==> src/rtl/rmem_arb_pkg.sv <==
// rmem_arb_pkg: shared types and constants for the read-memory arbiter
package rmem_arb_pkg;
  typedef enum logic [1:0] {IDLE, ISSUE, WAIT, RESP} state_t;
  localparam logic [31:0] TIMEOUT_DATA_DEF = 32'hDEAD_BEEF;
  function automatic int cnt_w(input int t);
    return (t < 2) ? 1 : $clog2(t + 1);
  endfunction
endpackage

==> src/rtl/rmem_rr_select.sv <==
// rmem_rr_select: combinational round-robin picker
//   pending : request vector
//   ptr     : highest-priority index
//   idx     : first pending index at or after ptr, cyclically
//   valid   : any bit of pending set
module rmem_rr_select #(
  parameter int N = 2,
  parameter int IW = $clog2(N)
) (
  input  logic [N-1:0]  pending,
  input  logic [IW-1:0] ptr,
  output logic [IW-1:0] idx,
  output logic          valid
);
  logic [IW-1:0] j;
  always_comb begin
    idx = '0;
    j = '0;
    // walk offsets from farthest to nearest so the nearest pending index wins
    for (int i = N - 1; i >= 0; i--) begin
      j = IW'((int'(ptr) + i) % N);
      if (pending[j]) idx = j;
    end
  end
  assign valid = |pending;
endmodule

==> src/rtl/rmem_arbiter.sv <==
// rmem_arbiter: round-robin sharing of one start/done read-memory port among N_REQ requesters
//   clk_i, rst_ni             : clock, async active-low reset
//   req_start_i, req_addr_i   : per-requester start pulse and address
//   req_done_o, req_rdata_o   : one-hot completion pulse and read data
//   req_timeout_o, req_drop_o : timeout flag with done, ignored-start pulse
//   mem_start_o, mem_addr_o   : downstream start pulse and address
//   mem_done_i, mem_rdata_i   : downstream done pulse and data
module rmem_arbiter
  import rmem_arb_pkg::*;
#(
  parameter int          N_REQ        = 2,
  parameter int          TIMEOUT      = 1024,
  parameter logic [31:0] TIMEOUT_DATA = TIMEOUT_DATA_DEF
) (
  input  logic                   clk_i,
  input  logic                   rst_ni,
  input  logic [N_REQ-1:0]       req_start_i,
  input  logic [N_REQ-1:0][31:0] req_addr_i,
  output logic [N_REQ-1:0]       req_done_o,
  output logic [31:0]            req_rdata_o,
  output logic                   req_timeout_o,
  output logic [N_REQ-1:0]       req_drop_o,
  output logic                   mem_start_o,
  output logic [31:0]            mem_addr_o,
  input  logic                   mem_done_i,
  input  logic [31:0]            mem_rdata_i
);
  localparam int IW = $clog2(N_REQ);
  localparam int CW = cnt_w(TIMEOUT);
  state_t                   state;
  logic [N_REQ-1:0]         pending;
  logic [N_REQ-1:0][31:0]   addr_q;
  logic [IW-1:0]            grant;
  logic [IW-1:0]            rr_ptr;
  logic [IW-1:0]            pick;
  logic                     any;
  logic [CW-1:0]            cnt;
  logic [31:0]              data;
  logic                     tmo;
  logic                     resp;
  logic [N_REQ-1:0]         accept;
  logic [N_REQ-1:0]         clr;
  rmem_rr_select #(.N(N_REQ), .IW(IW)) u_sel (
    .pending(pending),
    .ptr(rr_ptr),
    .idx(pick),
    .valid(any)
  );
  assign resp = state == RESP;
  assign clr = resp ? N_REQ'(1) << grant : '0;
  // a start from the granted requester in its RESP cycle is accepted since its bit clears now
  always_comb begin
    accept = '0;
    for (int k = 0; k < N_REQ; k++) accept[k] = req_start_i[k] && (!pending[k] || clr[k]);
  end
  assign req_rdata_o = resp ? data : '0;
  assign req_timeout_o = resp & tmo;
  always_ff @(posedge clk_i or negedge rst_ni) begin
    if (!rst_ni) begin
      state <= IDLE;
      pending <= '0;
      addr_q <= '0;
      grant <= '0;
      rr_ptr <= '0;
      cnt <= '0;
      data <= '0;
      tmo <= 1'b0;
      req_done_o <= '0;
      req_drop_o <= '0;
      mem_start_o <= 1'b0;
      mem_addr_o <= '0;
    end else begin
      mem_start_o <= 1'b0;
      req_done_o <= '0;
      req_drop_o <= req_start_i & ~accept;
      pending <= (pending & ~clr) | accept;
      for (int k = 0; k < N_REQ; k++) if (accept[k]) addr_q[k] <= req_addr_i[k];
      case (state)
        IDLE: if (any) begin
          grant <= pick;
          mem_addr_o <= addr_q[pick];
          mem_start_o <= 1'b1;
          state <= ISSUE;
        end
        ISSUE: begin
          cnt <= '0;
          state <= WAIT;
        end
        WAIT: if (mem_done_i) begin
          data <= mem_rdata_i;
          tmo <= 1'b0;
          req_done_o <= N_REQ'(1) << grant;
          state <= RESP;
        end else if (TIMEOUT != 0 && cnt == CW'(TIMEOUT - 1)) begin
          data <= TIMEOUT_DATA;
          tmo <= 1'b1;
          req_done_o <= N_REQ'(1) << grant;
          state <= RESP;
        end else cnt <= cnt + 1'b1;
        RESP: begin
          rr_ptr <= (grant == IW'(N_REQ - 1)) ? '0 : grant + 1'b1;
          state <= IDLE;
        end
        default: state <= IDLE;
      endcase
    end
  end
endmodule

==> config.mk <==
export PLATFORM = ihp-sg13g2
export DESIGN_NAME = rmem_arbiter
export DESIGN_NICKNAME = d
export VERILOG_FILES = /design/src/rtl/rmem_arb_pkg.sv /design/src/rtl/rmem_rr_select.sv /design/src/rtl/rmem_arbiter.sv
export SDC_FILE = /design/constraint.sdc
export NUM_CORES = 1
export LEC_CHECK = 0
export BUFFER_PORTS_ARGS = -buffer_cell sg13g2_buf_2
export CAP_MARGIN = 25
export CORE_ASPECT_RATIO = 0.5
export CORE_MARGIN = 20
export CORE_UTILIZATION = 54
export CTS_BUF_LIST = sg13g2_buf_4 sg13g2_buf_8 sg13g2_buf_16
export DETAILED_ROUTE_END_ITERATION = 16
export GPL_TIMING_DRIVEN = 0
export PLACE_DENSITY = 0.82
export SYNTH_ARGS = -nofsm -noshare
export SYNTH_HDL_FRONTEND = slang
export SYNTH_SLANG_ARGS = --single-unit
export TNS_END_PERCENT = 100
==> constraint.sdc <==
create_clock -name clk_i -period 1.5 [get_ports clk_i]
set_clock_uncertainty 0.15 [all_clocks]
set_input_delay 0.075 -clock clk_i [delete_from_list [all_inputs] [get_ports clk_i]]
set_output_delay 0.075 -clock clk_i [all_outputs]
set_load 0.1 [all_outputs]
# --- Yosys cells after proc, flatten, opt, wreduce, memory -nomap -nowiden ---
# Cells that the tools add are included.
totals:
  register_bits: 151
  inputBits: 101
  out_inout_bits: 70
classes:
  n_addsub: 3
  n_lt_le_gt_ge: 3
  eq_ne: 8
  shift: 1
  n_mux: 27
  bitwise: 6
  n_reduce_logical: 14
op_table:
  columns: ["operator", "n"]
  rows:
  - ["$mux W32", 5]
  - ["$mux W11", 2]
  - ["$pmux W11 S2", 1]
  - ["$mux W2", 7]
  - ["$add A11 B1 Y11 const B", 1]
  - ["$eq A11 B10 Y1 const B", 1]
  - ["$mux W1", 11]
  - ["$pmux W2 S4", 1]
  - ["$lt A1 B2 Y1 const B", 3]
  - ["$ne A2 B2 Y1 const B", 3]
  - ["$reduce_and A2 Y1", 3]
  - ["$and A2 B2 Y2", 2]
  - ["$eq A2 B2 Y1 const B", 2]
  - ["$not A2 Y2", 2]
  - ["$reduce_bool A2 Y1", 2]
  - ["$ne A3 B3 Y1 const B", 1]
  - ["$reduce_and A3 Y1", 1]
  - ["$add A1 B1 Y1 const B", 2]
  - ["$eq A2 B1 Y1 const B", 1]
  - ["$logic_and A1 B1 Y1", 2]
  - ["$logic_not A1 Y1", 2]
  - ["$logic_not A2 Y1", 1]
  - ["$logic_or A1 B1 Y1", 2]
  - ["$or A2 B2 Y2", 1]
  - ["3 further kinds", 3]

# --- Longest topological paths before layout ---
# Gate-level depths: netlist of the first run.
logic_depth:
  ltp_word: 7
  depth_mapped: 8
  mapped_depth_nobuf: 4

# --- Hierarchy ---
# A second synthesis of the first run with hierarchy kept.
hier_totals:
  hier_cells: 604
  hier_area_um2: 11881.6
modules_own_cells:
  columns: ["mod", "n_inst", "cells_per_inst", "area_each_um2"]
  rows:
  - ["rmem_arbiter", 1, 601, 11854.3]
  - ["rmem_rr_select", 1, 3, 27.2]

# --- Least setup slack after synthesis of the first run ---
# OpenSTA, ideal clock, no wires.
synth_timing:
  path_kind: "register to output"
  from: "register state[0]"
  to: "output req_rdata_o[10]"
  arrival_ns: 1.158
  t_required_ns: 1.275
  path_slack_ns: 0.117
  path_stages_with_launch: 6
  path_cell_list: "dfrbpq_1 buf_8 nand2_1 buf_4 buf_1 nor2_1"
synth_between:
  elab_chain_cells: 2
synth_lines:
  columns: ["element", "line", "source"]
  rows:
  - ["from (decl)", "rmem_arbiter.sv:30", "state_t state;"]
  - ["from (signal assigned)", "rmem_arbiter.sv:60", "state <= IDLE;"]
  - ["from (signal assigned)", "rmem_arbiter.sv:83", "state <= ISSUE;"]
  - ["from (signal assigned)", "rmem_arbiter.sv:87", "state <= WAIT;"]
  - ["$eq A2 B2 Y1", "rmem_arbiter.sv:49", "assign resp = state == RESP;"]
  - ["$mux W32", "rmem_arbiter.sv:56", "assign req_rdata_o = resp ? data : '0;"]
  - ["to (decl)", "rmem_arbiter.sv:20", "output logic [31:0] req_rdata_o,"]
# Every way passes these cells.

# --- Final worst setup path of the first run ---
layout_timing:
  from: "register state[0]"
  to: "register addr_q[57] in the netlist's numbering"
layout_between:
  elab_chain_cells: 4
layout_lines:
  columns: ["element", "line", "source"]
  rows:
  - ["$eq A2 B2 Y1", "rmem_arbiter.sv:49", null]
  - ["$mux W2", "rmem_arbiter.sv:50", "assign clr = resp ? N_REQ'(1) << grant : '0;"]
  - ["$logic_or A1 B1 Y1", "rmem_arbiter.sv:54", "for (int k = 0; k < N_REQ; k++) accept[k] = req_start_i[k] && (!pending[k] || clr[k]);"]
  - ["$logic_and A1 B1 Y1", "rmem_arbiter.sv:54", null]
  - ["to (signal assigned)", "rmem_arbiter.sv:62", "addr_q <= '0;"]
  - ["to (decl)", "rmem_arbiter.sv:32", "logic [N_REQ-1:0][31:0] addr_q;"]
# Every way passes these cells.
# A chain may end at the register's enable or synchronous reset.

==> results of run 1 <==
[synth_stat cells, drive strengths merged (4+ instances only)]
master / number / area (um^2)
buf: 32 / 484.4
inv: 60 / 330.2
nor4: 4 / 54.43
mux2: 131 / 2377
a21oi: 5 / 45.36
o21ai: 11 / 99.79
a22oi: 27 / 292.9
nand2: 13 / 94.35
and2: 22 / 199.6
dfrbpq: 151 / 7397
a21o: 9 / 114.3
nor2: 39 / 283.0
[area by class of cell]
type / instances / area [um^2]
flip-flops and latches: 151 / 7403
clock buffers: 49 / 1504
clock inverters: 9 / 48.99
multi-input cells: 276 / 3808
repair buffers: 349 / 4583
plain buffers: 31 / 622.3
inverters: 60 / 330.2
fillers: 563 / 3108
[per-layer routing]
| layer | wire, um | vias to the layer above | part of all wire (%) |
|---|---|---|---|
| Metal1 | - | 2688 | - |
| Metal2 | 18890 | 2805 | 58 |
| Metal3 | 11370 | 258 | 35 |
| Metal4 | 2211 | 0 | 6.8 |
| Metal5 | 0 | - | 0 |
[power by group through the flow]
stage,Clock [mW],Sequential [mW],Combinational [mW]
3_3_place_gp,0,8.54,6.64
5_1_grt,4.86,8.77,8.67
3_5_place_dp,0,8.58,6.89
6_report,4.68,8.66,8.34
4_1_cts,4.60,8.55,7.68
2_1_floorplan,0,9.95,3.90
[worst paths after layout]
| check | startpoint | cells past startpoint | endpoint |
|---|---|---|---|
| max | state[0]$_DFFE_PN0P_ | 11 | addr_q[57]$_DFFE_PN0P_ |
| max reg2reg | state[0]$_DFFE_PN0P_ | 11 | addr_q[57]$_DFFE_PN0P_ |
| max in group asynchronous | rst_ni | 5 | data[8]$_DFFE_PN0P_ |
| min in group asynchronous | rst_ni | 3 | data[17]$_DFFE_PN0P_ |
| min | mem_rdata_i[28] | 4 | data[28]$_DFFE_PN0P_ |
| min reg2reg | cnt[10]$_DFFE_PN0P_ | 2 | cnt[10]$_DFFE_PN0P_ |
[kinds of logic after synthesis]
group	count (synthesis)	share of synthesized area (%)
muxes	131	19.91
AOI/OAI and AO/OA	55	4.993
and+or+nand+nor	90	6.293
buffers and inverters	92	6.825
DFF	151	61.98
[state kept, by name, summed over array words and instances (netlist names)]
signal,count
cnt,11
mem_start_o,1
rr_ptr,1
mem_addr_o,32
req_drop_o,2
state,2
req_done_o,2
addr_q,64
tmo,1
grant,1
data,32
pending,2
[through the flow]
step	power, mW	util (%)
after floorplan	13.85	-
after global placement	15.17	62.96
after detailed placement	15.47	64.56
after CTS	20.82	82.74
after global routing	22.29	85.48
final	21.68	85.48
[critical path, stage by stage, from the launching register on]
cell and delay, ns:
dfrbpq_1 0.18, buf_8 0.08, nand2_2 0.06, buf_8 0.08
buf_16 0.07, o21ai_1 0.11, buf_1 0.10, and2_2 0.13
buf_8 0.10, buf_16 0.07, buf_16 0.07, mux2_1 0.17
[what timing repair did]
action,CTS,global route
gates resized for setup,103,45
setup endpoints to repair,143,137
hold buffers,104,1
setup buffers,12,17
pin swaps,5,11
hold endpoints to repair,103,2
==> Implementation_results.wiki, run 1 <==
{| class="wikitable"
! Metric !! Value
|-
| Post-route setup TNS || -0.05111 ns
|-
| Sequential share of the synthesized area || 61.98%
|-
| Max-fanout violation count || 1
|-
| Fraction of layout cells with a size suffix above 1 || 32.11%
|-
| Worst setup slack after placement || -0.3773 ns
|-
| Port Buffer Count || 170
|-
| Dominant synthesized flop cell || dfrbpq_1
|-
| Pin count of the biggest net entering global routing || 17
|-
| Final net count || 1019
|-
| Area of all placed cells without fillers || 18300 um^2
|-
| Number of buffers added by the clock tree synthesis step || 49
|-
| Min Tclk post-route || 1.516 ns
|-
| Initial cell density of the core || 55.76%
|-
| DP HPWL || 18800 um
|-
| Final hold slack || 0.1036 ns
|-
| Area enclosed by the die boundary || 36320 um^2
|-
| Total internal power || 14.78 mW
|-
| Number of nets still failing antenna checks after routing || 0
|-
| Metal2 Track Usage GR || 30.64%
|-
| Comb power frac || 38.5%
|-
| Violated checks || fanout limit, setup timing
|-
| Taps Inserted || 0
|-
| Global-route wire length before repair || 45700 um
|-
| Number of max-capacitance violations reported || 0
|-
| Metal4 track demand over resource || 1.114%
|-
| Initial DRC Count || 517
|-
| Instance count of the mapped netlist || 519
|-
| Final Max Tran Viols || 0
|-
| Core Area || 21410 um^2
|-
| Tot GR Track Use || 11.00%
|-
| # H-tree levels || 5
|-
| Top-level I/O count || 171
|-
| Post-CTS clock slew at the launch and capture registers of the worst setup and hold paths || 0.03 ns
|-
| Setup Crit Path Kind || flop to flop
|-
| Commonest cells after routing, fill and taps aside || buf_2, dfrbpq_1, mux2_1
|-
| Leakage || 435.1 nW
|-
| Clock group share of total power || 21.6%
|-
| Total via count after detailed routing || 5751
|-
| Router iterations before antenna repair || 4
|-
| Global routing Metal3 resource utilization || 14.19%
|-
| Net count after synthesis || 620
|-
| Final routed DRC violation total || 0
|-
| Final hold violations || 0
|-
| Number of non-filler instances in the completed layout || 925
|-
| Final setup margin || -0.01601 ns
|-
| Number of sinks on the clock net || 151
|-
| Unrepaired setup endpoints after global routing || true
|-
| Highest ir drop seen on vdd || 13.63 mV
|-
| Peak fanout along the critical path || 8
|-
| Type of origin of the critical path || flop
|-
| Flip-flop and latch count after synthesis || 151
|-
| RePlAce Congestion || 0.5194
|-
| Sequential group share of total power || 39.9%
|-
| Pwr dens || 1184 nW/um^2
|-
| Fraction of power spent switching nets || 31.80%
|-
| Tightest slew margin relative to the limit || 88.38%
|-
| GR Overflow Total || 0
|-
| Routed WL || 32470 um
|-
| Finish-stage setup viols || 7
|-
| Data required time of the worst path || 1.59 ns
|-
| Height of the die || 145.1 um
|-
| Via count of the first global-routing pass || 5767
|-
| Number of inserted diodes || 0
|-
| Peak-usage layer in the global routing report || Metal2
|-
| Unique masters post-synth || 24
|-
| CP Data Arrival Time || 1.60 ns
|-
| Most common library cell in the layout ignoring fill and taps || buf_2
|-
| Dpl cells || 736
|-
| R2R Setup Slk || -0.02 ns
|-
| Chip width || 250.3 um
|-
| Clock network latency to the later pin of the worst-skew pair || 0.37 ns
|-
| DP Area || 13820 um^2
|-
| Hold crit path type || input pin to flop
|-
| Status || finished with violations
|-
| Vias per Instance || 6.217
|-
| TritonCTS clock tree || built
|-
| Yosys warning total || 1
|-
| Wire length per cell || 35.10 um
|-
| Post-Synthesis Mean Instance Area || 23.00 um^2
|-
| Layout overhead on the synthesized area || 53.31%
|-
| Crit path capture type || flop
|-
| Highest attainable clock frequency || 659.6 MHz
|-
| Cell Rows || 27
|-
| Portion of the clock cycle consumed by the worst path in the final layout || 101.1%
|-
| Initial antenna violation count || 0
|-
| Syn Std Cell Area || 11940 um^2
|-
| Buffer cell driving the clock tree root || buf_8
|-
| Net Switching || 6.893 mW
|-
| CTS max path bufs || 3
|-
| Transition at the pin with the smallest max-transition slack || 0.2913 ns
|}
Note: power is estimated with default switching activity, not from simulation.
==> run 2: changes to the inputs <==
--- a/config.mk
+++ b/config.mk
@@ -13,7 +13,8 @@
 export CTS_BUF_LIST = sg13g2_buf_4 sg13g2_buf_8 sg13g2_buf_16
 export DETAILED_ROUTE_END_ITERATION = 16
 export GPL_TIMING_DRIVEN = 0
-export PLACE_DENSITY = 0.82
+export PLACE_DENSITY = 0.87
+export SLEW_MARGIN = 15
 export SYNTH_ARGS = -nofsm -noshare
 export SYNTH_HDL_FRONTEND = slang
 export SYNTH_SLANG_ARGS = --single-unit
==> run 2 against run 1 <==
Compared with the run above:
- the flow still finishes with violations (fanout limit, setup timing)
- clock-buffer cell count unchanged
- non-clock buffer count decreased by 8
- via count about the same
- design area decreased by 1.9%
- sequential share of layout area increased by 0.80 points
- combinational power decreased by 2.6%
- final cell count decreased by 0.86%
- power decreased by 1.5%
- wire length increased by 0.33%
- highest routed layer is now Metal5
==> Implementation_results.wiki, run 2 (synthesis results as in run 1) <==
{| class="wikitable"
! Metric !! Value
|-
| Number of max-capacitance violations reported || 0 (unchanged)
|-
| Hold crit path type || input pin to async pin
|-
| Violated checks || fanout limit, setup timing
|-
| Worst setup slack after placement || -0.3448 ns (+0.03249 ns)
|-
| Commonest cells after routing, fill and taps aside || buf_2, dfrbpq_1, mux2_1
|-
| Data required time of the worst path || 1.60 ns (about the same)
|-
| Initial antenna violation count || 0 (unchanged)
|-
| Router iterations before antenna repair || 4 (unchanged)
|-
| Total via count after detailed routing || 5753 (+0.035%)
|-
| Clock network latency to the later pin of the worst-skew pair || 0.36 ns (about the same)
|-
| Final hold slack || 0.1142 ns (+0.01055 ns)
|-
| Layout overhead on the synthesized area || 50.33%
|-
| GR Overflow Total || 0 (unchanged)
|-
| Finish-stage setup viols || 1 (-6)
|-
| Final routed DRC violation total || 0 (unchanged)
|-
| RePlAce Congestion || 0.5013 (-3.5%)
|-
| # H-tree levels || 5 (unchanged)
|-
| Post-route setup TNS || -0.004818 ns (+0.04630 ns)
|-
| Routed WL || 32580 um (+0.33%)
|-
| Post-CTS clock slew at the launch and capture registers of the worst setup and hold paths || 0.03 ns (about the same)
|-
| Global-route wire length before repair || 47030 um (+2.9%)
|-
| Top flop regs || addr_q (64), data (32), mem_addr_o (32)
|-
| Setup Crit Path Kind || flop to flop
|-
| Cell class contributing the biggest share of worst-path delay || buffers and inverters
|-
| Pwr dens || 1190 nW/um^2 (+0.45%)
|-
| Tot GR Track Use || 11.32% (+0.31 points)
|-
| Pin count of the biggest net entering global routing || 17 (unchanged)
|-
| Final setup margin || -0.004818 ns (+0.01119 ns)
|-
| Number of buffers added by the clock tree synthesis step || 49 (unchanged)
|-
| TritonCTS clock tree || built
|-
| Combined buffer and inverter count along the critical path || 4 (-3)
|-
| Max-fanout violation count || 1 (unchanged)
|-
| DP HPWL || 19180 um (+2.0%)
|-
| Number of nets still failing antenna checks after routing || 0 (unchanged)
|-
| Buffer cell driving the clock tree root || buf_8
|-
| Number of sinks on the clock net || 151 (unchanged)
|-
| Dpl cells || 738 (+0.27%)
|-
| Worst stage delay on the critical path || 0.40 ns (+0.22 ns)
|-
| Number of inserted diodes || 0 (unchanged)
|-
| Most common library cell in the layout ignoring fill and taps || buf_2
|-
| Area enclosed by the die boundary || 36320 um^2 (unchanged)
|-
| CP Cell Sequence || buf_8 -> buf_1 -> nor2b_2 -> and2_1 -> buf_2 -> and2_1 -> dlygate4sd3_1 -> a21o_1
|-
| Final hold violations || 0 (unchanged)
|-
| Core Area || 21410 um^2 (unchanged)
|-
| Crit-path most repeated cell || and2_1
|-
| Highest attainable clock frequency || 664.5 MHz (+0.74%)
|-
| CTS max path bufs || 3 (unchanged)
|-
| Final net count || 1011 (-0.79%)
|-
| Via count of the first global-routing pass || 5840 (+1.3%)
|-
| Height of the die || 145.1 um (unchanged)
|-
| Filler cell count in the final layout || 604 (+7.3%)
|-
| Status || finished with violations
|-
| Number of non-filler instances in the completed layout || 917 (-0.86%)
|-
| Cell Rows || 27 (unchanged)
|-
| Transition at the pin with the smallest max-transition slack || 0.3441 ns (+0.05277 ns)
|-
| Peak fanout along the critical path || 7 (-1)
|-
| Portion of the clock cycle consumed by the worst path in the final layout || 100.3% (-0.75 points)
|-
| Chip width || 250.3 um (unchanged)
|-
| Initial DRC Count || 442 (-15%)
|-
| Wire length per cell || 35.53 um (+1.2%)
|-
| CP Data Arrival Time || 1.60 ns (about the same)
|-
| Port Buffer Count || 170 (unchanged)
|-
| Register containing the most flip-flops in the final layout || addr_q
|-
| Highest ir drop seen on vdd || 21.17 mV (+55%)
|-
| Largest register FFs || 64 (unchanged)
|-
| Critical-path cell with the highest stage delay || dlygate4sd3_1
|-
| Taps Inserted || 0 (unchanged)
|-
| Fraction of layout cells with a size suffix above 1 || 32.17% (+0.062 points)
|-
| Initial cell density of the core || 55.76% (unchanged)
|-
| Type of origin of the critical path || flop
|-
| Leakage || 441.0 nW (+1.4%)
|-
| Top-level I/O count || 171 (unchanged)
|-
| Tightest slew margin relative to the limit || 86.28% (-2.1 points)
|-
| Final Max Tran Viols || 0 (unchanged)
|-
| Min Tclk post-route || 1.505 ns (-0.01119 ns)
|-
| Crit path capture type || flop
|-
| Vias per Instance || 6.274 (+0.91%)
|}
## run 2: report_power, final
part,total (mW),switching [mW],internal [mW]
Sequential,8.62,0.628,7.99
Clock,4.61,1.44,3.18
Combinational,8.12,4.72,3.40
Total,21.4,6.78,14.6
## run 2: per-layer routing
layer / GRT usage [%] / routed length, um / up-vias / part of all wire (%)
Metal5: 0 / 47 / - / 0.14
Metal1: - / - / 2676 / -
Metal3: 14.14 / 11550 / 315 / 35
Metal4: 0.9219 / 2368 / 5 / 7.3
Metal2: 32.30 / 18610 / 2757 / 57
## run 2: worst paths after layout
path                                      startpoint                        end  slack (ns)  depth (start not counted)
worst max-delay path            state[0]$_DFFE_PN0P_       data[14]$_DFFE_PN0P_      -0.005                          8
worst min-delay path                          rst_ni  mem_addr_o[3]$_DFFE_PN0P_        0.11                          3
worst max register to register  state[0]$_DFFE_PN0P_       data[14]$_DFFE_PN0P_      -0.005                          8
worst min register to register       tmo$_DFFE_PN0P_            tmo$_DFFE_PN0P_        0.13                          2
max in group asynchronous                     rst_ni     addr_q[40]$_DFFE_PN0P_        0.54                          5
min in group clk_i                   mem_rdata_i[26]       data[26]$_DFFE_PN0P_        0.12                          4
## run 2: timing repair
action | in CTS | in global routing
endpoints found under the hold margin | 102 | 0
setup endpoints to repair | 142 | 130
pin swaps | 7 | 8
hold buffers | 104 | 0
setup buffers | 12 | 10
resized for setup | 102 | 30
## run 2: layout make-up
| type | count | area (um^2) | share of cell area [%] |
|---|---|---|---|
| Clock buffer | 49 | 1504 | 8.382 |
| Sequential cell | 151 | 7403 | 41.25 |
| Inverter | 60 | 330.2 | 1.840 |
| Timing Repair Buffer | 341 | 4329 | 24.13 |
| Buffer | 31 | 517.1 | 2.882 |
| Clock inverter | 9 | 48.99 | 0.2730 |
| Multi-Input combinational cell | 276 | 3812 | 21.24 |
## run 2: worst min-delay path, stage by stage
cell and delay, ns:
buf_2 0.08, buf_1 0.13, buf_1 0.20
## run 2: metrics by stage
step | util (%) | power (mW) | area, um^2
CTS | 82.88 | 20.85 | 17740
global route | 83.82 | 21.98 | 17940
finish | 83.82 | 21.35 | 17940
global placement | 62.96 | 15.15 | 13480
detailed placement | 64.62 | 15.49 | 13830
floorplan | - | 13.85 | 11940
